## config.mk

```make
export PLATFORM = asap7
export DESIGN_NAME = conv_stage_sched
export DESIGN_NICKNAME = d
export VERILOG_FILES = /design/src/rtl/conv_stage_sched.sv
export SDC_FILE = /design/constraint.sdc
export NUM_CORES = 1
export LEC_CHECK = 0
export ABC_AREA = 1
export CAP_MARGIN = 0
export CORE_ASPECT_RATIO = 0.6
export CORE_MARGIN = 1
export CORE_UTILIZATION = 30
export CORNER = TC
export CTS_CLUSTER_SIZE = 25
export DETAILED_ROUTE_END_ITERATION = 16
export DONT_BUFFER_PORTS = 1
export PLACE_DENSITY = 0.6
export REMOVE_ABC_BUFFERS = 1
export SLEW_MARGIN = 20
export SYNTH_ARGS = -nofsm -noshare
export SYNTH_HDL_FRONTEND = slang
export SYNTH_SLANG_ARGS = --single-unit
```

## constraint.sdc

```tcl
# times in ps, capacitances in fF
create_clock -name clk -period 295 [get_ports clk]
set_clock_uncertainty 5 [all_clocks]
set_input_delay 29.5 -clock clk [delete_from_list [all_inputs] [get_ports clk]]
set_output_delay 29.5 -clock clk [all_outputs]
set_load 5 [all_outputs]
```

## src/rtl/conv_stage_sched.sv

```systemverilog
// Purpose: per-sample sequencer that walks the allocation list and drives regfile, data/coef RAM and MAC (S1..S8).
// Latency: input accepted in S7; per entry 2 (fetch) + 2 (S2) + vector_len + MAC_LAT-1 + 1..3 write/output cycles + 1 (S8).
// Backpressure: in_ready low whenever busy; S6 holds out_valid until out_ready, stalling the whole list walk.
//
// Ports: clk/rst_n (async active-low); list_last = last allocation index (sampled in S8 only);
//   ps_addr/ps_rdata = allocation list (1-cycle synchronous read);
//   in_valid/in_ready = audio sample in; out_valid/out_ready = system output;
//   regf_* = register file control; dram_*/coef_addr = RAM addresses; mac_* = MAC control; busy = not idle.
// Optional: define CONV_SCHED_OVR_EN to add sticky 'overrun' (in_valid seen while busy).
module conv_stage_sched #(
    parameter int VEC_ID_W       = 5,
    parameter int REGFILE_ADDR_W = 4,
    parameter int ALLOC_LEN_W    = 8,
    parameter int DATA_ADDR_W    = 10,
    parameter int PS_ADDR_W      = 5,
    parameter int IN_REG         = 0,
    parameter int MAC_LAT        = 2,
    parameter int ENTRY_W        = 2 + VEC_ID_W + 2*REGFILE_ADDR_W + ALLOC_LEN_W + 2*DATA_ADDR_W
) (
    input  logic                      clk,
    input  logic                      rst_n,
    input  logic [PS_ADDR_W-1:0]      list_last,
    output logic [PS_ADDR_W-1:0]      ps_addr,
    input  logic [ENTRY_W-1:0]        ps_rdata,
    input  logic                      in_valid,
    output logic                      in_ready,
    output logic                      out_valid,
    input  logic                      out_ready,
    output logic [REGFILE_ADDR_W-1:0] regf_raddr,
    output logic [REGFILE_ADDR_W-1:0] regf_waddr,
    output logic                      regf_we,
    output logic [1:0]                regf_wsel,
    output logic [DATA_ADDR_W-1:0]    dram_addr,
    output logic                      dram_we,
    output logic [DATA_ADDR_W-1:0]    coef_addr,
    output logic                      mac_clr,
    output logic                      mac_en,
    output logic                      mac_last,
`ifdef CONV_SCHED_OVR_EN
    output logic                      overrun,
`endif
    output logic                      busy
);

    // Entry field offsets, LSB first: coef_ptr, data_ptr, vector_len, error_reg, result_reg, vector_id, upse_f, lstg_f
    localparam int DP_LO = DATA_ADDR_W;
    localparam int VL_LO = 2*DATA_ADDR_W;
    localparam int ER_LO = VL_LO + ALLOC_LEN_W;
    localparam int RR_LO = ER_LO + REGFILE_ADDR_W;
    localparam int VI_LO = RR_LO + REGFILE_ADDR_W;
    localparam int UP_BIT = VI_LO + VEC_ID_W;
    localparam int LS_BIT = UP_BIT + 1;

    typedef enum logic [2:0] {S7, S1, S2, S3, S4, S5, S6, S8} state_t;

    state_t                    state, state_nx;
    logic                      sub, sub_nx;       // second cycle of S1/S2, MAC drain phase of S3
    logic [ALLOC_LEN_W-1:0]    cnt, cnt_nx;       // k in S3 mac phase, drain cycles in S3 wait phase
    logic [PS_ADDR_W-1:0]      asc;
    logic [REGFILE_ADDR_W-1:0] src_reg;

    logic                      lstg_f, upse_f;
    logic [REGFILE_ADDR_W-1:0] result_reg, error_reg;
    logic [ALLOC_LEN_W-1:0]    vector_len;
    logic [DATA_ADDR_W-1:0]    data_ptr, coef_ptr;

    // vector_id is carried by the list for software only; nothing here consumes it
    logic unused_vec_id;
    assign unused_vec_id = ^ps_rdata[UP_BIT-1:VI_LO];

    always_ff @(posedge clk or negedge rst_n) begin
        if (!rst_n) begin
            state      <= S7;
            sub        <= 1'b0;
            cnt        <= '0;
            asc        <= '0;
            src_reg    <= REGFILE_ADDR_W'(IN_REG);
            lstg_f     <= 1'b0;
            upse_f     <= 1'b0;
            result_reg <= '0;
            error_reg  <= '0;
            vector_len <= '0;
            data_ptr   <= '0;
            coef_ptr   <= '0;
        end else begin
            state <= state_nx;
            sub   <= sub_nx;
            cnt   <= cnt_nx;
            // second S1 cycle: read data for ps_addr issued last cycle is now valid
            if (state == S1 && sub) begin
                lstg_f     <= ps_rdata[LS_BIT];
                upse_f     <= ps_rdata[UP_BIT];
                result_reg <= ps_rdata[RR_LO +: REGFILE_ADDR_W];
                error_reg  <= ps_rdata[ER_LO +: REGFILE_ADDR_W];
                vector_len <= ps_rdata[VL_LO +: ALLOC_LEN_W];
                data_ptr   <= ps_rdata[DP_LO +: DATA_ADDR_W];
                coef_ptr   <= ps_rdata[0 +: DATA_ADDR_W];
            end
            // the next stage consumes this stage's result
            if (state == S4)
                src_reg <= result_reg;
            if (state == S8) begin
                if (asc == list_last) begin
                    asc     <= '0;
                    src_reg <= REGFILE_ADDR_W'(IN_REG);
                end else begin
                    asc <= asc + 1'b1;
                end
            end
        end
    end

`ifdef CONV_SCHED_OVR_EN
    always_ff @(posedge clk or negedge rst_n) begin
        if (!rst_n)
            overrun <= 1'b0;
        else if (in_valid && busy)
            overrun <= 1'b1;
    end
`endif

    always_comb begin
        state_nx   = state;
        sub_nx     = sub;
        cnt_nx     = cnt;
        ps_addr    = '0;
        in_ready   = 1'b0;
        out_valid  = 1'b0;
        regf_raddr = '0;
        regf_waddr = '0;
        regf_we    = 1'b0;
        regf_wsel  = 2'd0;
        dram_addr  = '0;
        dram_we    = 1'b0;
        coef_addr  = '0;
        mac_clr    = 1'b0;
        mac_en     = 1'b0;
        mac_last   = 1'b0;
        busy       = 1'b1;
        case (state)
            S7: begin
                busy     = 1'b0;
                in_ready = 1'b1;
                if (in_valid) begin
                    regf_we    = 1'b1;
                    regf_waddr = REGFILE_ADDR_W'(IN_REG);
                    regf_wsel  = 2'd0;
                    state_nx   = S1;
                    sub_nx     = 1'b0;
                end
            end
            S1: begin
                ps_addr = asc;
                sub_nx  = !sub;
                if (sub)
                    state_nx = S2;
            end
            S2: begin
                if (!sub) begin
                    regf_raddr = src_reg;
                    sub_nx     = 1'b1;
                end else begin
                    dram_we   = 1'b1;
                    dram_addr = data_ptr;
                    mac_clr   = 1'b1;
                    sub_nx    = 1'b0;
                    cnt_nx    = '0;
                    // empty vector: the cleared accumulator is the result
                    state_nx  = (vector_len == '0) ? S4 : S3;
                end
            end
            S3: begin
                if (!sub) begin
                    mac_en    = 1'b1;
                    dram_addr = data_ptr + DATA_ADDR_W'(cnt);
                    coef_addr = coef_ptr + DATA_ADDR_W'(cnt);
                    if (cnt == vector_len - 1'b1) begin
                        mac_last = 1'b1;
                        cnt_nx   = '0;
                        // S4 lands exactly MAC_LAT cycles after the last operand
                        if (MAC_LAT <= 1)
                            state_nx = S4;
                        else
                            sub_nx = 1'b1;
                    end else begin
                        cnt_nx = cnt + 1'b1;
                    end
                end else begin
                    if (cnt == ALLOC_LEN_W'(MAC_LAT - 2)) begin
                        state_nx = S4;
                        sub_nx   = 1'b0;
                        cnt_nx   = '0;
                    end else begin
                        cnt_nx = cnt + 1'b1;
                    end
                end
            end
            S4: begin
                regf_we    = 1'b1;
                regf_waddr = result_reg;
                regf_wsel  = 2'd1;
                state_nx   = upse_f ? S5 : (lstg_f ? S6 : S8);
            end
            S5: begin
                regf_we    = 1'b1;
                regf_waddr = error_reg;
                regf_wsel  = 2'd2;
                state_nx   = lstg_f ? S6 : S8;
            end
            S6: begin
                regf_raddr = result_reg;
                out_valid  = 1'b1;
                if (out_ready)
                    state_nx = S8;
            end
            S8: begin
                state_nx = (asc == list_last) ? S7 : S1;
            end
            default: state_nx = S7;
        endcase
    end

endmodule

```

## asap7_excerpts/config.mk

```make
# Some lines of asap7/config.mk
# The design's config.mk overrides what is set with ?=.
export DONT_USE_CELLS          = *x1p*_ASAP7* *xp*_ASAP7*
export DONT_USE_CELLS          += SDF* ICG*
export IO_PLACER_H             ?= M4
export IO_PLACER_V             ?= M5
export MIN_ROUTING_LAYER       ?= M2
export MIN_CLK_ROUTING_LAYER   ?= M4
export MAX_ROUTING_LAYER       ?= M7
```

## asap7_excerpts/tech.lef

```lef
# Some lines of asap7/lef/asap7_tech_1x_201209.lef
LAYER M2
  TYPE ROUTING ;
  DIRECTION HORIZONTAL ;
  WIDTH 0.018 ;
  PITCH 0.045 0.036 ;
END M2
LAYER M3
  TYPE ROUTING ;
  DIRECTION VERTICAL ;
  PITCH 0.036 ;
  WIDTH 0.018 ;
END M3
LAYER M4
  TYPE ROUTING ;
  DIRECTION HORIZONTAL ;
  PITCH 0.048 ;
  WIDTH 0.024 ;
END M4
LAYER M5
  TYPE ROUTING ;
  DIRECTION VERTICAL ;
  PITCH 0.048 ;
  WIDTH 0.024 ;
END M5
LAYER M6
  TYPE ROUTING ;
  DIRECTION HORIZONTAL ;
  PITCH 0.064 ;
  WIDTH 0.032 ;
END M6
LAYER M7
  TYPE ROUTING ;
  DIRECTION VERTICAL ;
  PITCH 0.064 ;
  WIDTH 0.032 ;
  TYPE ROUTING ;
  DIRECTION VERTICAL ;
END M7
# Some lines of asap7/lef/asap7sc7p5t_28_R_1x_220121a.lef
SITE asap7sc7p5t
  CLASS CORE ;
  SIZE 0.054 BY 0.270 ;
END asap7sc7p5t
```

## asap7_excerpts/setRC.tcl

```tcl
# Some lines of asap7/setRC.tcl
# Resistance in kohm and capacitance in fF, per um of wire. Final timing uses extracted values instead.
set_layer_rc -layer M2 -resistance 4.62311E-02 -capacitance 1.84542E-01
set_layer_rc -layer M3 -resistance 3.63251E-02 -capacitance 1.53955E-01
set_layer_rc -layer M4 -resistance 2.03083E-02 -capacitance 1.89434E-01
set_layer_rc -layer M5 -resistance 1.93005E-02 -capacitance 1.71593E-01
set_layer_rc -layer M6 -resistance 1.18619E-02 -capacitance 1.76146E-01
set_layer_rc -layer M7 -resistance 1.25311E-02 -capacitance 1.47030E-01
set_wire_rc -signal -resistance 3.23151E-02 -capacitance 1.73323E-01
set_wire_rc -clock -resistance 5.13971E-02 -capacitance 1.44549E-01
```

## asap7_excerpts/cells.lib

```liberty
/* Parts of the Liberty data used for synthesis and timing (excerpt, values as in the source).
   Cells: for some kinds of gate, the type with the most total area after synthesis of the first
   run. It also covers part of the worst setup path after layout of the first run. Delay tables are
   given for some arcs of that path. Where several tables fit an arc's edges, the slowest sets its
   delay; tables that set no delay on this path are left out. The other tables are samples, cut to
   their first index points. All files have the units and conditions of the first. Other cells,
   attributes and tables are omitted. */
/* asap7/lib/NLDM/asap7sc7p5t_AO_RVT_TT_nldm_211120.lib.gz */
library (asap7sc7p5t_AO_RVT_TT_nldm_211120) {
  delay_model : table_lookup;
  capacitive_load_unit (1,ff);
  leakage_power_unit : "1pW";
  time_unit : "1ps";
  voltage_unit : "1V";
  nom_temperature : 25;
  nom_voltage : 0.7;
  operating_conditions (PVT_0P7V_25C) {
    process : 1;
    temperature : 25;
    voltage : 0.7;
  }
  cell (AO21x1_ASAP7_75t_R) {
    area : 0.08748;
    leakage_power () {
      value : 121.333;
    }
    pin (Y) {
      direction : output;
      function : "(A1 * A2) + (B)";
    }
    pin (A1) {
      direction : input;
      capacitance : 0.556025;
      rise_capacitance : 0.556025;
      fall_capacitance : 0.547479;
    }
    pin (A2) {
      direction : input;
      capacitance : 0.57002;
      rise_capacitance : 0.57002;
      fall_capacitance : 0.56961;
    }
    pin (B) {
      direction : input;
      capacitance : 0.570737;
      rise_capacitance : 0.56451;
      fall_capacitance : 0.570737;
    }
  }
}
/* asap7/lib/NLDM/asap7sc7p5t_INVBUF_RVT_TT_nldm_220122.lib.gz */
library (asap7sc7p5t_INVBUF_RVT_TT_nldm_211120) {
  lu_table_template (delay_template_7x7_x1) {
    variable_1 : input_net_transition;
    variable_2 : total_output_net_capacitance;
  }
  cell (INVx3_ASAP7_75t_R) {
    area : 0.0729;
    pin (Y) {
      direction : output;
      function : "!A";
      timing () {
        related_pin : "A";
        timing_sense : negative_unate;
        timing_type : combinational;
        cell_fall (delay_template_7x7_x1) {
          index_1 ("5, 10, 20, 40, 80, 160, 320");
          index_2 ("1.44, 2.88, 5.76, 11.52, 23.04, 46.08, 92.16");
          values ( \
            "5.02483, 6.60537, 9.76791, 16.0529, 28.5313, 53.49, 103.442", \
            "6.43062, 8.34563, 11.4836, 17.7814, 30.2874, 55.1746, 105.261", \
            "8.38607, 10.9878, 14.9703, 21.4408, 33.7908, 58.6813, 108.671", \
            "10.9016, 14.5221, 19.9901, 28.1584, 40.9919, 65.9456, 115.663", \
            "14.0775, 19.1248, 26.7309, 38.0251, 54.6368, 79.9239, 129.536", \
            "18.0532, 24.9279, 35.4328, 51.2369, 74.2073, 107.778, 158.647", \
            "22.4354, 31.8208, 46.311, 68.1924, 99.9926, 145.174, 213.178" \
          );
        }
      }
    }
    pin (A) {
      direction : input;
      capacitance : 1.76686;
      rise_capacitance : 1.76574;
      fall_capacitance : 1.76686;
    }
  }
}
/* asap7/lib/NLDM/asap7sc7p5t_SEQ_RVT_TT_nldm_220123.lib */
library (asap7sc7p5t_SEQ_RVT_TT_nldm_220123) {
  power_lut_template (passive_power_template_7x1) {
    variable_1 : input_transition_time;
  }
  cell (DFFASRHQNx1_ASAP7_75t_R) {
    area : 0.37908;
    leakage_power () {
      value : 288.555;
    }
    pin (QN) {
      direction : output;
      function : "IQN";
    }
    pin (CLK) {
      direction : input;
      capacitance : 0.462899;
      rise_capacitance : 0.462899;
      fall_capacitance : 0.461096;
      internal_power () {
        when : "(!D * !RESETN * !SETN * !QN)";
        rise_power (passive_power_template_7x1) {
          index_1 ("5, 10");
          values ( \
            "0.267014, 0.264108" \
          );
        }
      }
    }
    pin (D) {
      direction : input;
      capacitance : 0.561679;
      rise_capacitance : 0.561679;
      fall_capacitance : 0.558755;
    }
    pin (RESETN) {
      direction : input;
      capacitance : 0.73979;
      rise_capacitance : 0.73979;
      fall_capacitance : 0.737324;
    }
    pin (SETN) {
      direction : input;
      capacitance : 1.07945;
      rise_capacitance : 1.07724;
      fall_capacitance : 1.07945;
    }
    ff (IQN,IQNN) {
      clear : "!SETN";
      clocked_on : "CLK";
      next_state : "!D";
      preset : "!RESETN";
    }
  }
}
/* asap7/lib/NLDM/asap7sc7p5t_SIMPLE_RVT_TT_nldm_211120.lib.gz */
library (asap7sc7p5t_SIMPLE_RVT_TT_nldm_211120) {
  lu_table_template (delay_template_7x7_x1) {
    variable_1 : input_net_transition;
    variable_2 : total_output_net_capacitance;
  }
  power_lut_template (power_template_7x7_x1) {
    variable_1 : input_transition_time;
    variable_2 : total_output_net_capacitance;
  }
  cell (NAND2x1_ASAP7_75t_R) {
    area : 0.08748;
    leakage_power () {
      value : 91.2355;
    }
    pin (Y) {
      direction : output;
      function : "(!A) + (!B)";
      internal_power () {
        related_pin : "B";
        rise_power (power_template_7x7_x1) {
          index_1 ("5, 10, 20");
          index_2 ("0.72, 1.44, 2.88");
          values ( \
            "0.193895, 0.201608, 0.207855", \
            "0.186267, 0.19231, 0.1993", \
            "0.178721, 0.183319, 0.190284" \
          );
        }
      }
    }
    pin (A) {
      direction : input;
      capacitance : 0.990183;
      rise_capacitance : 0.990183;
      fall_capacitance : 0.953971;
    }
    pin (B) {
      direction : input;
      capacitance : 0.990331;
      rise_capacitance : 0.988843;
      fall_capacitance : 0.990331;
    }
  }
  cell (NOR2x1_ASAP7_75t_R) {
    area : 0.08748;
    leakage_power () {
      value : 82.0628;
    }
    pin (Y) {
      direction : output;
      function : "(!A * !B)";
    }
    pin (A) {
      direction : input;
      capacitance : 1.00136;
      rise_capacitance : 0.963743;
      fall_capacitance : 1.00136;
    }
    pin (B) {
      direction : input;
      capacitance : 1.01718;
      rise_capacitance : 1.01718;
      fall_capacitance : 1.01471;
    }
  }
  cell (XOR2x2_ASAP7_75t_R) {
    area : 0.16038;
    pin (Y) {
      direction : output;
      function : "(A * !B) + (!A * B)";
      timing () {
        related_pin : "B";
        timing_sense : negative_unate;
        timing_type : combinational;
        when : "A";
        cell_rise (delay_template_7x7_x1) {
          index_1 ("5, 10, 20, 40, 80, 160, 320");
          index_2 ("1.44, 2.88, 5.76, 11.52, 23.04, 46.08, 92.16");
          values ( \
            "32.5345, 36.3248, 42.84, 54.7157, 77.7193, 123.356, 214.509", \
            "34.2749, 38.0655, 44.5554, 56.4433, 79.4343, 125.095, 216.234", \
            "37.7394, 41.5295, 48.0387, 59.902, 82.9035, 128.555, 219.702", \
            "43.6157, 47.4716, 53.9766, 65.8144, 88.7999, 134.452, 225.6", \
            "52.0016, 55.7896, 62.2897, 74.1808, 97.1982, 142.854, 233.986", \
            "63.9462, 67.7605, 74.2719, 86.1931, 109.219, 154.952, 246.014", \
            "81.2097, 85.0174, 91.5746, 103.507, 126.559, 172.199, 263.328" \
          );
        }
      }
    }
    pin (A) {
      direction : input;
      capacitance : 0.920837;
      rise_capacitance : 0.839147;
      fall_capacitance : 0.920837;
    }
    pin (B) {
      direction : input;
      capacitance : 0.972031;
      rise_capacitance : 0.972031;
      fall_capacitance : 0.964337;
    }
  }
}
```

# Word-level counts from Yosys, hierarchy flattened
# Index checks and enable logic that the tools add are counted.
# W data, S select, Z words.
dict set report classes {
  add_sub_neg 5
  n_eq_ne 15
  muxes 46
  reduce_logical 11
}
# cell count
set op_table {}
lappend op_table {{$mux W10} 4}
lappend op_table {{$mux W8} 4}
lappend op_table {{$mux W3} 8}
lappend op_table {{$pmux W3 S8} 1}
lappend op_table {{$add A10 B8 Y10} 2}
lappend op_table {{$pmux W10 S2} 1}
lappend op_table {{$logic_not A8 Y1} 2}
lappend op_table {{$mux W1} 16}
lappend op_table {{$mux W4} 4}
lappend op_table {{$pmux W4 S2} 2}
lappend op_table {{$pmux W8 S2} 1}
lappend op_table {{$eq A3 B3 Y1 const B} 4}
lappend op_table {{$ne A2 B2 Y1 const B} 6}
lappend op_table {{$mux W5} 2}
lappend op_table {{$add A8 B1 Y8 const B} 1}
lappend op_table {{$eq A8 B8 Y1} 1}
lappend op_table {{$sub A8 B1 Y8 const B} 1}
lappend op_table {{$eq A3 B2 Y1 const B} 2}
lappend op_table {{$reduce_and A6 Y1} 1}
lappend op_table {{$add A5 B1 Y5 const B} 1}
lappend op_table {{$eq A5 B5 Y1} 1}
lappend op_table {{$pmux W1 S4} 1}
lappend op_table {{$pmux W2 S2} 1}
lappend op_table {{$reduce_and A2 Y1} 2}
lappend op_table {{8 further kinds} 8}
dict set report word_totals {
  regBits 59
  inputBits 52
  out_inout_bits 43
  word_cells 89
}

# Depth between registers and ports, before layout
# Gate-level depths: netlist of the first run.
dict set report logic_depth {
  ltp_word 5
  mapped_depth 10
  depth_no_buf 10
}

# Worst setup path after synthesis of the first run
# No wires, ideal clock.
dict set report synth_timing {
  path_kind {flip-flop to output port}
  from {register vector_len[0]}
  to {output port mac_last}
  t_arrival_ps 309.7
  required_time_ps 260.5
  path_slack_ps -49.2
  path_stages_with_launch 10
  path_buffers 0
  cell_sequence {DFFASRHQNx1 -> NAND2x2 -> NOR2x2 -> NAND3x2 -> NOR2x2 -> XOR2x1 -> XOR2x2 -> INVx3 -> NAND3x1 -> INVx1}
}
dict set report synth_between {
  elab_chain_len 5
}
# item line
set synth_rtl {}
lappend synth_rtl {{start: declaration} 64} ;# logic [ALLOC_LEN_W-1:0] vector_len;
lappend synth_rtl {{start signal: assignment} 95} ;# vector_len <= ps_rdata[VL_LO +: ALLOC_LEN_W];
lappend synth_rtl {{$sub A8 B1 Y8} 177} ;# if (cnt == vector_len - 1'b1) begin
lappend synth_rtl {{$eq A8 B8 Y1} 177}
lappend synth_rtl {{$mux W1} 177}
lappend synth_rtl {{$mux W1} 173} ;# if (!sub) begin
lappend synth_rtl {{$mux W1} 140} ;# case (state)
lappend synth_rtl {{end: declaration} 38} ;# output logic mac_last,
# No other way between the ends.

# Worst setup path in the final report of the first run
# Same ends and word-level chain as after synthesis.

# Cells and area after synthesis of the first run, for the excerpt's cell types
# cell_type count total_area_um2
set synth_cell_usage {}
lappend synth_cell_usage {DFFASRHQNx1 59 22.366}
lappend synth_cell_usage {NAND2x1 59 5.161}
lappend synth_cell_usage {NOR2x1 44 3.849}
lappend synth_cell_usage {AO21x1 39 3.412}
lappend synth_cell_usage {XOR2x2 19 3.047}
lappend synth_cell_usage {INVx3 1 0.073}
lappend synth_cell_usage {{other types (29)} 308 28.402}
lappend synth_cell_usage {{all cells} 529 66.310}

# Slew, load and delay along the final worst setup path of the first run
# With extracted wires. A load is pins plus wire; the timer also models wire resistance, so a delay can differ from the table's value at that load.
dict set report layout_launch {
  path_kind {flip-flop to output port}
  launch_clk_at_ps 64.6
}
# cell_type arc edge_in_out input_wire_delay_ps input_transition_ps fanout output_load_fF arc_delay_ps out_arrival_ps
set layout_arcs {}
lappend layout_arcs {DFFASRHQNx1 {CLK to QN} {rise to fall} 0.0 22.7 2 2.56 71.0 135.5}
lappend layout_arcs {NAND2x2 {A to Y} {fall to rise} 0.2 36.3 3 4.28 27.2 162.9}
lappend layout_arcs {NOR2x2 {B to Y} {rise to fall} 0.4 30.8 2 1.95 15.1 178.3}
lappend layout_arcs {BUFx6f {A to Y} {fall to fall} 0.1 15.8 1 2.78 19.6 198.0}
lappend layout_arcs {NAND3x2 {A to Y} {fall to rise} 0.2 7.9 2 2.98 14.3 212.5}
lappend layout_arcs {NOR2x2 {B to Y} {rise to fall} 0.3 33.0 2 2.30 16.4 229.2}
lappend layout_arcs {XOR2x1 {A to Y} {fall to fall} 0.2 20.0 1 1.08 27.6 257.0}
lappend layout_arcs {XOR2x2 {B to Y} {fall to rise} 0.1 22.3 2 2.61 41.4 298.5}
lappend layout_arcs {INVx3 {A to Y} {rise to fall} 0.2 17.8 2 3.75 11.5 310.1}
lappend layout_arcs {NAND3x2 {A to Y} {fall to rise} 0.2 13.2 2 2.63 15.4 325.7}
lappend layout_arcs {INVx3 {A to Y} {rise to fall} 0.2 28.4 1 5.63 16.3 342.3}
dict set report layout_capture {
  t_arrival_ps 343.2
  required_time_ps 260.5
  path_slack_ps -82.7
}

==> out/metrics.cfg, run 1 <==
[run_status]
outcome=complete, but fails checks
violations=setup timing

[placement]
hpwl_mm=1.30
pre_cts_ws_ps=-26.9
place_congestion=0.563
dpl.cell_count=739
placed_cell_area_sq_um=77.7
portBuffers=0

[sta]
fmax_mhz=2650
slew_violations=0
tns_ps=-1741
rsz0062_at_grt=true
period_needed_ps=378
slew_headroom_pct=64.6
post-route-period-util_pct=128
finalWorstSetupSlack_ps=-82.7
finalSetupViolations=49
timing_hold_violations_final=0
tightestPinTransition_ps=113

[power_and_ir_drop]
power.density_nw_per_um2=25100
peakVddDrop_mv=7.81
power_leakage_nw=87.7

[floorplan]
coreArea_sq_um=217
fp-row-count=42
die_w_microns=21.2
die_h_microns=13.5
die-area_sq_um=286
start_util_pct=30.6
pin_count=95

[drt]
drc=0
viasPerCell=6.43
routed_wl_mm=1.81
antenna_left=0
drt_iter0_markers=67
dr.pass1.iters=4
wire_per_inst_microns=2.00
routed-via-count=5814

[finish]
drive_gt1_share_pct=49.3
layout.nets=867
seq_area_sq_um=22.4
area_delta_synth_final_pct=45.3
multi_input_area_sq_um=41.1
filler_cell_count=1041
reg_top3=coef_ptr: 10 flops, data_ptr: 10 flops
final_cell_area_sq_um=96.3
num_antenna_cells=0
layout.cells.non_filler=904

[logic_synthesis]
synth_largest_area_cell=DFFASRHQNx1
async_flop_share_pct=100
synth-main-ff-cell=DFFASRHQNx1
synth_area_sq_um=66.3
synth_comb_area_leader=simple AND/OR/NAND/NOR gates
synth_common_cells=INVx1, DFFASRHQNx1, NAND2x1
yosys.area.top_type_share_pct=33.7
ys_seq_area_share_pct=33.7
synth_most_common_cell=INVx1
synth-seq-cells=59
synth_area_leaders=DFFASRHQNx1, NAND2x1, NOR2x1
yosysWarnings=1
avgSynthCellArea_sq_um=0.125
synth_adder_area_share_pct=1.19
synth_xor_area_share_pct=7.28
synth-compound-area-share_pct=21.0
synthSimpleGateAreaFrac_pct=28.4
synth_cell_types=35
syn-instance-count=529

[clock_network]
clockBufferDepth=2
h-tree-depth=3
clk_pin_slew_worst_paths_ps=23
cts_tree=done
cts-buffers-inserted=9
clockRootBuffer=BUFx4
clkSinkCount=59
insertion_delay_ps=65

[global_routing]
grt_max_degree=60
overflow=0
grt_pass1_wl_mm=2.71
grt_usage_pct=7.51
grt_pass1_vias=5432

[setup_path]
worst_setup_path_start_kind=flip-flop
worst_ep_required_time_ps=261
critPathKind=reg2out
critPathCaptureType=primary output
cp.arrival_ps=343
cp_max_fo=3

[flow_run]
maxCapViolCount=0

[worst_hold_path]
hold_path_class=in2reg

[stage by stage]
step	util, %	power, mW	hold WS, ps
2_1_floorplan	-	1.53	3.34
3_3_place_gp	35.8	1.88	4.53
3_5_place_dp	35.8	1.90	4.75
4_1_cts	42.7	2.31	2.00
5_1_grt	44.4	2.51	2.75
6_report	44.4	2.41	7.31
[final cells by class]
| class | instances | share of cell area (%) |
|---|---|---|
| multi-input cells | 370 | 42.6 |
| flip-flops and latches | 59 | 23.2 |
| repair buffers | 242 | 23.5 |
| inverters | 74 | 3.72 |
| clock buffers | 11 | 1.24 |
| tie cells | 59 | 2.68 |
| well taps | 84 | 2.54 |
| clock inverters | 5 | 0.454 |
[final timing paths]
kind,startpoint,slack (ps),to,cells past startpoint
max,vector_len[0]$_DFFE_PN0P_,-83,mac_last,10
min,ps_rdata[30],7,error_reg[2]$_DFFE_PN0P_,4
max reg2reg,vector_len[0]$_DFFE_PN0P_,-27,cnt[3]$_DFFE_PN0P_,11
min reg2reg,error_reg[2]$_DFFE_PN0P_,64,error_reg[2]$_DFFE_PN0P_,2
max in group asynchronous,rst_n,228,coef_ptr[3]$_DFFE_PN0P_,4
min in group asynchronous,rst_n,13,upse_f$_DFFE_PN0P_,4
[cell usage in the layout (no fill, tap or decap), types with 3 or more instances in the layout]
cell type / n
NOR2x2: 10
OR3x1: 19
INVx1: 59
BUFx4: 9
TIEHIx1: 59
NOR2x1: 38
DFFASRHQNx1: 59
NAND2x2: 6
AOI21x1: 19
BUFx3: 106
AND2x2: 12
INVx2: 10
INVx5: 3
NAND2x1: 55
OA21x2: 29
INVx4: 3
MAJx2: 6
BUFx6f: 28
AO21x1: 38
OAI22x1: 5
OAI21x1: 23
AND3x1: 31
AND2x4: 10
XOR2x2: 19
BUFx2: 99
XNOR2x2: 10
INVx3: 4
BUFx8: 3
AND3x4: 7
BUFx12f: 4
AO32x2: 11
[kinds of logic (layout without fill, tap and decap cells)]
kind of cell | count (synthesis) | count (layout)
AND/OR/NAND/NOR | 202 | 203
AO/OA/AOI/OAI | 131 | 131
buffers and inverters | 100 | 332
flip-flops | 59 | 59
XOR/XNOR | 30 | 30
adder cells (fa/ha/maj) | 6 | 6
other | 1 | 59
[report_power, final]
group          leakage (nW)  total, mW  internal, mW  switching, mW
Combinational          75.7       1.76         0.880          0.880
Clock                  1.96      0.179        0.0805         0.0985
Sequential             10.1      0.476         0.382         0.0932
[timing repair]
item / 4_1_cts / 5_1_grt
setup buffers: 28 / 23
hold endpoints to repair: 98 / 6
gates cloned: 1 / 2
endpoints found under the setup margin: 48 / 90
pin swaps: 39 / 42
hold buffers: 98 / 1
[routing by layer]
metal	vias up	wire length [microns]	global-route usage (%)
M3	331	805	13.7
M1	2243	-	-
M4	77	195	2.71
M7	-	0	0
M5	0	70	2.29
M2	3163	735	18.1
M6	0	0	0
[worst max-delay path, stage by stage, from the launching register on]
cell and delay [ps]:
DFFASRHQNx1 71, NAND2x2 27, NOR2x2 15, BUFx6f 20, NAND3x2 14, NOR2x2 16
XOR2x1 28, XOR2x2 41, INVx3 11, NAND3x2 15, INVx3 16
No activity file was read; power rests on OpenSTA's default activity.
==> run 2, diff against run 1 <==
--- a/config.mk
+++ b/config.mk
@@ -14,6 +14,7 @@
 export CTS_CLUSTER_SIZE = 25
 export DETAILED_ROUTE_END_ITERATION = 16
 export DONT_BUFFER_PORTS = 1
+export GPL_TIMING_DRIVEN = 0
 export PLACE_DENSITY = 0.6
 export REMOVE_ABC_BUFFERS = 1
 export SLEW_MARGIN = 20
==> run 2 against run 1 <==
  * The flow still finishes with violations (setup timing)
  * Power up 2.2%
  * Sequential share of layout area about the same
  * Sequential power is 3% higher
  * Maximum frequency increased by 0.29%
  * Non-clock buffer count decreased by 22
  * Clock-buffer cell count is 3 higher
  * Global-route usage up 0.79 points
  * Die area unchanged
  * Utilization is essentially flat
  * Via count grew 3.0%
  * Critical endpoint unchanged
  * Highest routed layer unchanged
==> out/metrics.cfg, run 2 (same netlist as run 1, synthesis figures left out) <==
[finish]
area_delta_synth_final_pct=45.3  ; about the same
most-common-layout-cells=BUFx2, BUFx3, DFFASRHQNx1, TIEHIx1  ; was BUFx3, BUFx2, INVx1, DFFASRHQNx1, TIEHIx1
layout.nets=856  ; was 867
layout.cells.non_filler=893  ; was 904
num_antenna_cells=0  ; unchanged
final_cell_area_sq_um=96.3  ; about the same
reg_top3=coef_ptr: 10 flops, data_ptr: 10 flops  ; unchanged
utilization_pct=44.4  ; about the same
drive_gt1_share_pct=49.7  ; was 49.3%

[drt]
m3_length_microns=907  ; was 805 microns
drt-m2-wl_microns=832  ; was 735 microns
m4_length_microns=208  ; was 195 microns
drt_iter0_markers=125  ; was 67
wire_per_inst_microns=2.26  ; was 2.00 microns
routed-via-count=5986  ; was 5814
routed_wl_mm=2.02  ; was 1.81 mm
drc=0  ; unchanged
antenna_left=0  ; unchanged
viasPerCell=6.70  ; was 6.43
dr.pass1.iters=4  ; unchanged

[floorplan]
fp-row-count=42  ; unchanged
die-area_sq_um=286  ; unchanged
die_w_microns=21.2  ; unchanged
die_h_microns=13.5  ; unchanged
coreArea_sq_um=217  ; unchanged
pin_count=95  ; unchanged
start_util_pct=30.6  ; unchanged

[sta]
rsz0062_at_grt=true  ; unchanged
slew_violations=0  ; unchanged
timing_hold_violations_final=0  ; unchanged
slew_headroom_pct=68.7  ; was 64.6%
tightestPinTransition_ps=100  ; was 113 ps
finalWorstSetupSlack_ps=-81.6  ; was -82.7 ps
post-route-period-util_pct=128  ; about the same
fmax_mhz=2660  ; was 2650 MHz
period_needed_ps=377  ; was 378 ps
holdWs_ps=4.25  ; was 7.31 ps
finalSetupViolations=80  ; was 49

[setup_path]
critPathKind=reg2out  ; unchanged
cp_max_fo=3  ; unchanged
worst_ep_required_time_ps=261  ; about the same
cp.arrival_ps=342  ; was 343 ps
worst_setup_path_start_kind=flip-flop  ; unchanged
critPathCaptureType=primary output  ; unchanged

[global_routing]
grt_max_degree=60  ; unchanged
grt_pass1_vias=5422  ; was 5432
grt_pass1_wl_mm=2.94  ; was 2.71 mm
grt_usage_pct=8.30  ; was 7.51%
overflow=0  ; unchanged

[power_and_ir_drop]
switchingPower_mw=1.11  ; was 1.07 mW
seqPwrFrac_pct=19.9  ; was 19.7%
power.internal_mw=1.35  ; was 1.34 mW
power_leakage_nw=86.3  ; was 87.7 nW
clockPowerShare_pct=8.4  ; was 7.4%
combPwrFrac_pct=71.8  ; was 72.9%
sw_frac_of_total_pct=45.2  ; was 44.4%
peakVddDrop_mv=8.06  ; was 7.81 mV
power.total_mw=2.47  ; was 2.41 mW
power.density_nw_per_um2=25600  ; was 25100 nW/um^2

[flow_run]
maxCapViolCount=0  ; unchanged

[clock_network]
h-tree-depth=3  ; unchanged
clkSinkCount=59  ; unchanged
clockRootBuffer=BUFx4  ; unchanged
clockBufferDepth=2  ; unchanged
insertion_delay_ps=63  ; was 65 ps
clk_pin_slew_worst_paths_ps=22  ; was 23 ps
cts_tree=done  ; unchanged
cts-buffers-inserted=9  ; unchanged

[placement]
portBuffers=0  ; unchanged
hpwl_mm=1.15  ; was 1.30 mm
dpl.cell_count=645  ; was 739
place_congestion=0.558  ; was 0.563
placed_cell_area_sq_um=69.1  ; was 77.7 sq um

[run_status]
outcome=complete, but fails checks  ; unchanged
violations=setup timing  ; unchanged

[worst_hold_path]
hold_path_class=in2async  ; was in2reg

## run 2: changes by cell type in the layout (fill, tap and decap cells not counted), sizes merged
cell,change
INV,-2
BUF,-19
AND2,+2
NOR2,+3
NAND2,+5
## run 2: critical path, stage by stage, from the launching register on
cell and delay (ps):
DFFASRHQNx1 71, NAND2x2 27, NOR2x2 20, NAND3x2 19
NOR2x2 18, XOR2x1 28, XOR2x2 41, INVx3 11
NAND3x2 22, INVx3 17
## run 2: metal layers
metal  GRT usage (%)  part of all wire, %
M4              2.28                   10
M2              20.6                   41
M6                 0                    0
M5              2.44                  3.5
M7                 0                    0
M3              15.3                   45
## run 2: layout make-up
cell class	instances	area (sq um)
tap	84	2.45
tie	59	2.58
clock inverter	2	0.160
timing repair inverter	1	0.0583
multi-input combinational	380	42.7
sequential	59	22.4
inverter	74	3.76
fill	1053	120
clock buffer	14	1.78
timing repair buffer	220	20.5
## run 2: worst paths after layout
kind / start / to / slack [ps] / depth (start not counted)
worst min register to register: error_reg[2]$_DFFE_PN0P_ / error_reg[2]$_DFFE_PN0P_ / 63 / 2
min in group clk: ps_rdata[34] / result_reg[2]$_DFFE_PN0P_ / 8 / 4
max in group asynchronous: rst_n / coef_ptr[2]$_DFFE_PN0P_ / 247 / 3
worst max-delay path: vector_len[0]$_DFFE_PN0P_ / mac_last / -82 / 9
worst min-delay path: rst_n / asc[1]$_DFFE_PN0P_ / 4 / 3
worst max register to register: state[1]$_DFFE_PN0P_ / state[1]$_DFFE_PN0P_ / -44 / 12
## run 2: stage by stage
stage	setup TNS (ps)	setup WS (ps)
after floorplan	-5707	-105
after global placement	-12212	-205
after detailed placement	-12450	-205
after CTS	-1840	-88.0
after global routing	-3305	-95.3
final	-2677	-81.6
## run 2: repair_timing
item	4_1_cts	5_1_grt
setup endpoints to repair	98	86
gates cloned	11	2
setup buffers	85	39
pin swaps	46	63
hold endpoints to repair	98	1
hold buffers	98	1
## run 2: power groups by stage
stage / clock [mW] / combinational, mW / sequential (mW)
6_report: 0.207 / 1.77 / 0.490
5_1_grt: 0.216 / 1.84 / 0.498
4_1_cts: 0.208 / 1.60 / 0.491
3_5_place_dp: 0 / 1.12 / 0.539
3_3_place_gp: 0 / 1.11 / 0.537
2_1_floorplan: 0 / 1.02 / 0.517
==> run 3, diff against run 2 <==
--- a/config.mk
+++ b/config.mk
@@ -5,7 +5,6 @@
 export SDC_FILE = /design/constraint.sdc
 export NUM_CORES = 1
 export LEC_CHECK = 0
-export ABC_AREA = 1
 export CAP_MARGIN = 0
 export CORE_ASPECT_RATIO = 0.6
 export CORE_MARGIN = 1
==> run 3 against run 2 <==
  * The run still ends with setup timing unresolved
  * Maximum frequency is 6.0% lower
  * Worst hold slack worse by 0.85 ps
  * Clock power is 8% lower
  * Via count is 6.1% higher
  * Critical path depth is 2 lower
  * Setup slack worse by 24 ps
  * Power is 0.12% lower
  * Global-route usage is 0.32 points lower
  * Sequential power is 11% higher
  * Wire length is 3.0% higher
  * Critical path type unchanged
  * Largest cell class unchanged
  * Highest routed layer is now M6
==> out/metrics.cfg, run 3 <==
[run_status]
outcome=complete, but fails checks  ; unchanged
violations=setup timing  ; unchanged

[floorplan]
die_h_microns=13.8  ; was 13.5 microns
coreArea_sq_um=228  ; was 217 sq um
fp-row-count=43  ; was 42
die_w_microns=21.7  ; was 21.2 microns
start_util_pct=30.6  ; about the same
die-area_sq_um=299  ; was 286 sq um
pin_count=95  ; unchanged

[power_and_ir_drop]
power_leakage_nw=93.6  ; was 86.3 nW
sw_frac_of_total_pct=43.8  ; was 45.2%
clockPowerShare_pct=7.7  ; was 8.4%
peakVddDrop_mv=5.98  ; was 8.06 mV
switchingPower_mw=1.08  ; was 1.11 mW
power.total_mw=2.46  ; was 2.47 mW
seqPwrFrac_pct=22.0  ; was 19.9%
combPwrFrac_pct=70.2  ; was 71.8%
power.internal_mw=1.38  ; was 1.35 mW
power.density_nw_per_um2=24700  ; was 25600 nW/um^2

[logic_synthesis]
avgSynthCellArea_sq_um=0.130  ; was 0.125 sq um
synth_cell_types=45  ; was 35
synth_most_common_cell=DFFASRHQNx1  ; was INVx1
synth_largest_area_cell=DFFASRHQNx1  ; unchanged
ys_seq_area_share_pct=32.1  ; was 33.7%
syn-instance-count=534  ; was 529
async_flop_share_pct=100  ; unchanged
synth_common_cells=DFFASRHQNx1, AO21x1, AND2x2  ; was INVx1, DFFASRHQNx1, NAND2x1
synth-main-ff-cell=DFFASRHQNx1  ; unchanged
yosys.area.top_type_share_pct=32.1  ; was 33.7%
synth_area_sq_um=69.6  ; was 66.3 sq um
yosysWarnings=1  ; unchanged
synth_area_leaders=DFFASRHQNx1, AO21x1, AND2x2  ; was DFFASRHQNx1, NAND2x1, NOR2x1
synth-seq-cells=59  ; unchanged

[sta]
slew_headroom_pct=51.3  ; was 68.7%
finalSetupViolations=95  ; was 80
period_needed_ps=401  ; was 377 ps
tns_ps=-3895  ; was -2677 ps
finalWorstSetupSlack_ps=-106  ; was -81.6 ps
slew_violations=0  ; unchanged
rsz0062_at_grt=true  ; unchanged
post-route-period-util_pct=136  ; was 128%
tightestPinTransition_ps=156  ; was 100 ps
timing_hold_violations_final=0  ; unchanged
holdWs_ps=3.40  ; was 4.25 ps
fmax_mhz=2500  ; was 2660 MHz

[drt]
dr.pass1.iters=4  ; unchanged
drt_iter0_markers=125  ; unchanged
antenna_left=0  ; unchanged
wire_per_inst_microns=2.37  ; was 2.26 microns
routed_wl_mm=2.08  ; was 2.02 mm
drc=0  ; unchanged
routed-via-count=6351  ; was 5986
viasPerCell=7.24  ; was 6.70

[placement]
place_congestion=0.547  ; was 0.558
portBuffers=0  ; unchanged
placed_cell_area_sq_um=71.9  ; was 69.1 sq um
hpwl_mm=1.24  ; was 1.15 mm

[setup_path]
worst_setup_path_start_kind=flip-flop  ; unchanged
cp_max_fo=4  ; was 3
critPathCaptureType=primary output  ; unchanged
r2r_cells=12  ; unchanged
worst_ep_required_time_ps=261  ; about the same
rrSetupSlack_ps=-62  ; was -44 ps
regToRegEndpoint=state[1]$_DFFE_PN0P_  ; unchanged
worstReg2RegStart=state[1]$_DFFE_PN0P_  ; unchanged
cp.arrival_ps=366  ; was 342 ps
critPathKind=reg2out  ; unchanged

[finish]
reg_top3=coef_ptr: 10 flops, data_ptr: 10 flops  ; unchanged
drive_gt1_share_pct=55.5  ; was 49.7%
most-common-layout-cells=BUFx2, BUFx3, DFFASRHQNx1, TIEHIx1, AO21x1  ; was BUFx2, BUFx3, DFFASRHQNx1, TIEHIx1
multi_input_area_sq_um=45.9  ; was 42.7 sq um
area_delta_synth_final_pct=43.5  ; was 45.3%
final_cell_area_sq_um=99.9  ; was 96.3 sq um
num_antenna_cells=0  ; unchanged
filler_cell_count=1079  ; was 1053
layout.nets=838  ; was 856
seq_area_sq_um=22.4  ; unchanged
final_common_cell=BUFx2

[global_routing]
overflow=0  ; unchanged
grt_usage_pct=7.99  ; was 8.30%
grt_pass1_wl_mm=3.02  ; was 2.94 mm
grt_max_degree=60  ; unchanged
grt_pass1_vias=5589  ; was 5422

[clock_network]
insertion_delay_ps=64  ; was 63 ps
clockRootBuffer=BUFx4  ; unchanged
clkSinkCount=59  ; unchanged
clockBufferDepth=2  ; unchanged
cts_tree=done  ; unchanged
clk_pin_slew_worst_paths_ps=24  ; was 22 ps
h-tree-depth=3  ; unchanged
cts-buffers-inserted=9  ; unchanged

[worst_hold_path]
holdPathStages=3
min_to=data_ptr[1]$_DFFE_PN0P_
hp-start=ps_rdata[11]
hold_path_class=in2reg  ; was in2async

[flow_run]
maxCapViolCount=0  ; unchanged

==> run 3: cell types whose count changed in the layout (fill, tap and decap cells not counted), sizes merged, moves of 16 or more <==
cell   previous run  this run
AND2             25        44
AND3             38        19
AO21             39        58
INV              77        51
NAND2            66        33
OA21             29        13
OA211             1        21
==> run 3: how the worst max path moves through the flow <==
stage	startpoint	to	slack, ps	cells past startpoint
6_report	cnt[0]$_DFFE_PN0P_	dram_addr[7]	-106	7
5_1_grt	cnt[1]$_DFFE_PN0P_	dram_addr[6]	-116	8
4_1_cts	cnt[1]$_DFFE_PN0P_	dram_addr[6]	-107	7
3_5_place_dp	state[0]$_DFFE_PN0P_	coef_addr[9]	-317	7
3_3_place_gp	state[0]$_DFFE_PN0P_	coef_addr[9]	-315	7
2_1_floorplan	state[0]$_DFFE_PN0P_	coef_addr[9]	-226	7
==> run 3: timing repair <==
item / in CTS / in global routing
hold buffers: 100 / 12
setup endpoints to repair: 100 / 85
setup buffers: 73 / 37
gates cloned: 7 / 7
hold endpoints to repair: 99 / 12
pin swaps: 56 / 60
==> run 3: power groups by stage <==
stage          Combinational (mW)  Clock, mW  Sequential, mW
2_1_floorplan               0.953          0           0.571
3_3_place_gp                 1.03          0           0.601
3_5_place_dp                 1.06          0           0.605
4_1_cts                      1.52      0.194           0.532
5_1_grt                      1.79      0.202           0.552
6_report                     1.73      0.190           0.543
==> run 3: layout make-up <==
class                           instances  share of cell area (%)
Clock buffer                           11                    1.30
Tap cell                               86                    2.51
Timing Repair inverter                  3                   0.321
Inverter                               43                    2.22
Clock inverter                          5                   0.423
Timing Repair Buffer                  216                    22.3
Tie cell                               59                    2.58
Multi-Input combinational cell        395                    46.0
Sequential cell                        59                    22.4
==> run 3: logic make-up after synthesis <==
kind of cell | count (synthesis) | synth area share [%]
and+or+nand+nor | 206 | 27.8
AOI/OAI and AO/OA | 145 | 23.4
buffers and inverters | 83 | 7.67
DFF | 59 | 32.1
xor gates and xnor gates | 33 | 7.63
adders and majority gates | 7 | 1.32
other | 1 | 0.0629
==> run 3: worst max-delay path, cell delays in order, from the launching register on <==
cell and delay, ps:
DFFASRHQNx1 85, BUFx3 33, OAI22x1 17, AOI21x1 20, OR5x1 45, AND4x2 22, OA211x2 31, AO221x2 48
==> run 3: metrics by stage <==
stage               utilization (%)  setup slack [ps]  cells
detailed placement             31.6              -317    643
floorplan                         -              -226    552
CTS                            40.5              -107    839
finish                         43.9              -106    877
global route                   43.9              -116    877
global placement               31.3              -315    638
==> run 3: per-layer routing <==
layer	wire (microns)	track usage (%)	up-vias
M3	923	14.2	448
M1	-	-	2299
M2	858	20.1	3516
M6	2	0	0
M4	215	2.57	84
M7	0	0	-
M5	80	2.44	4
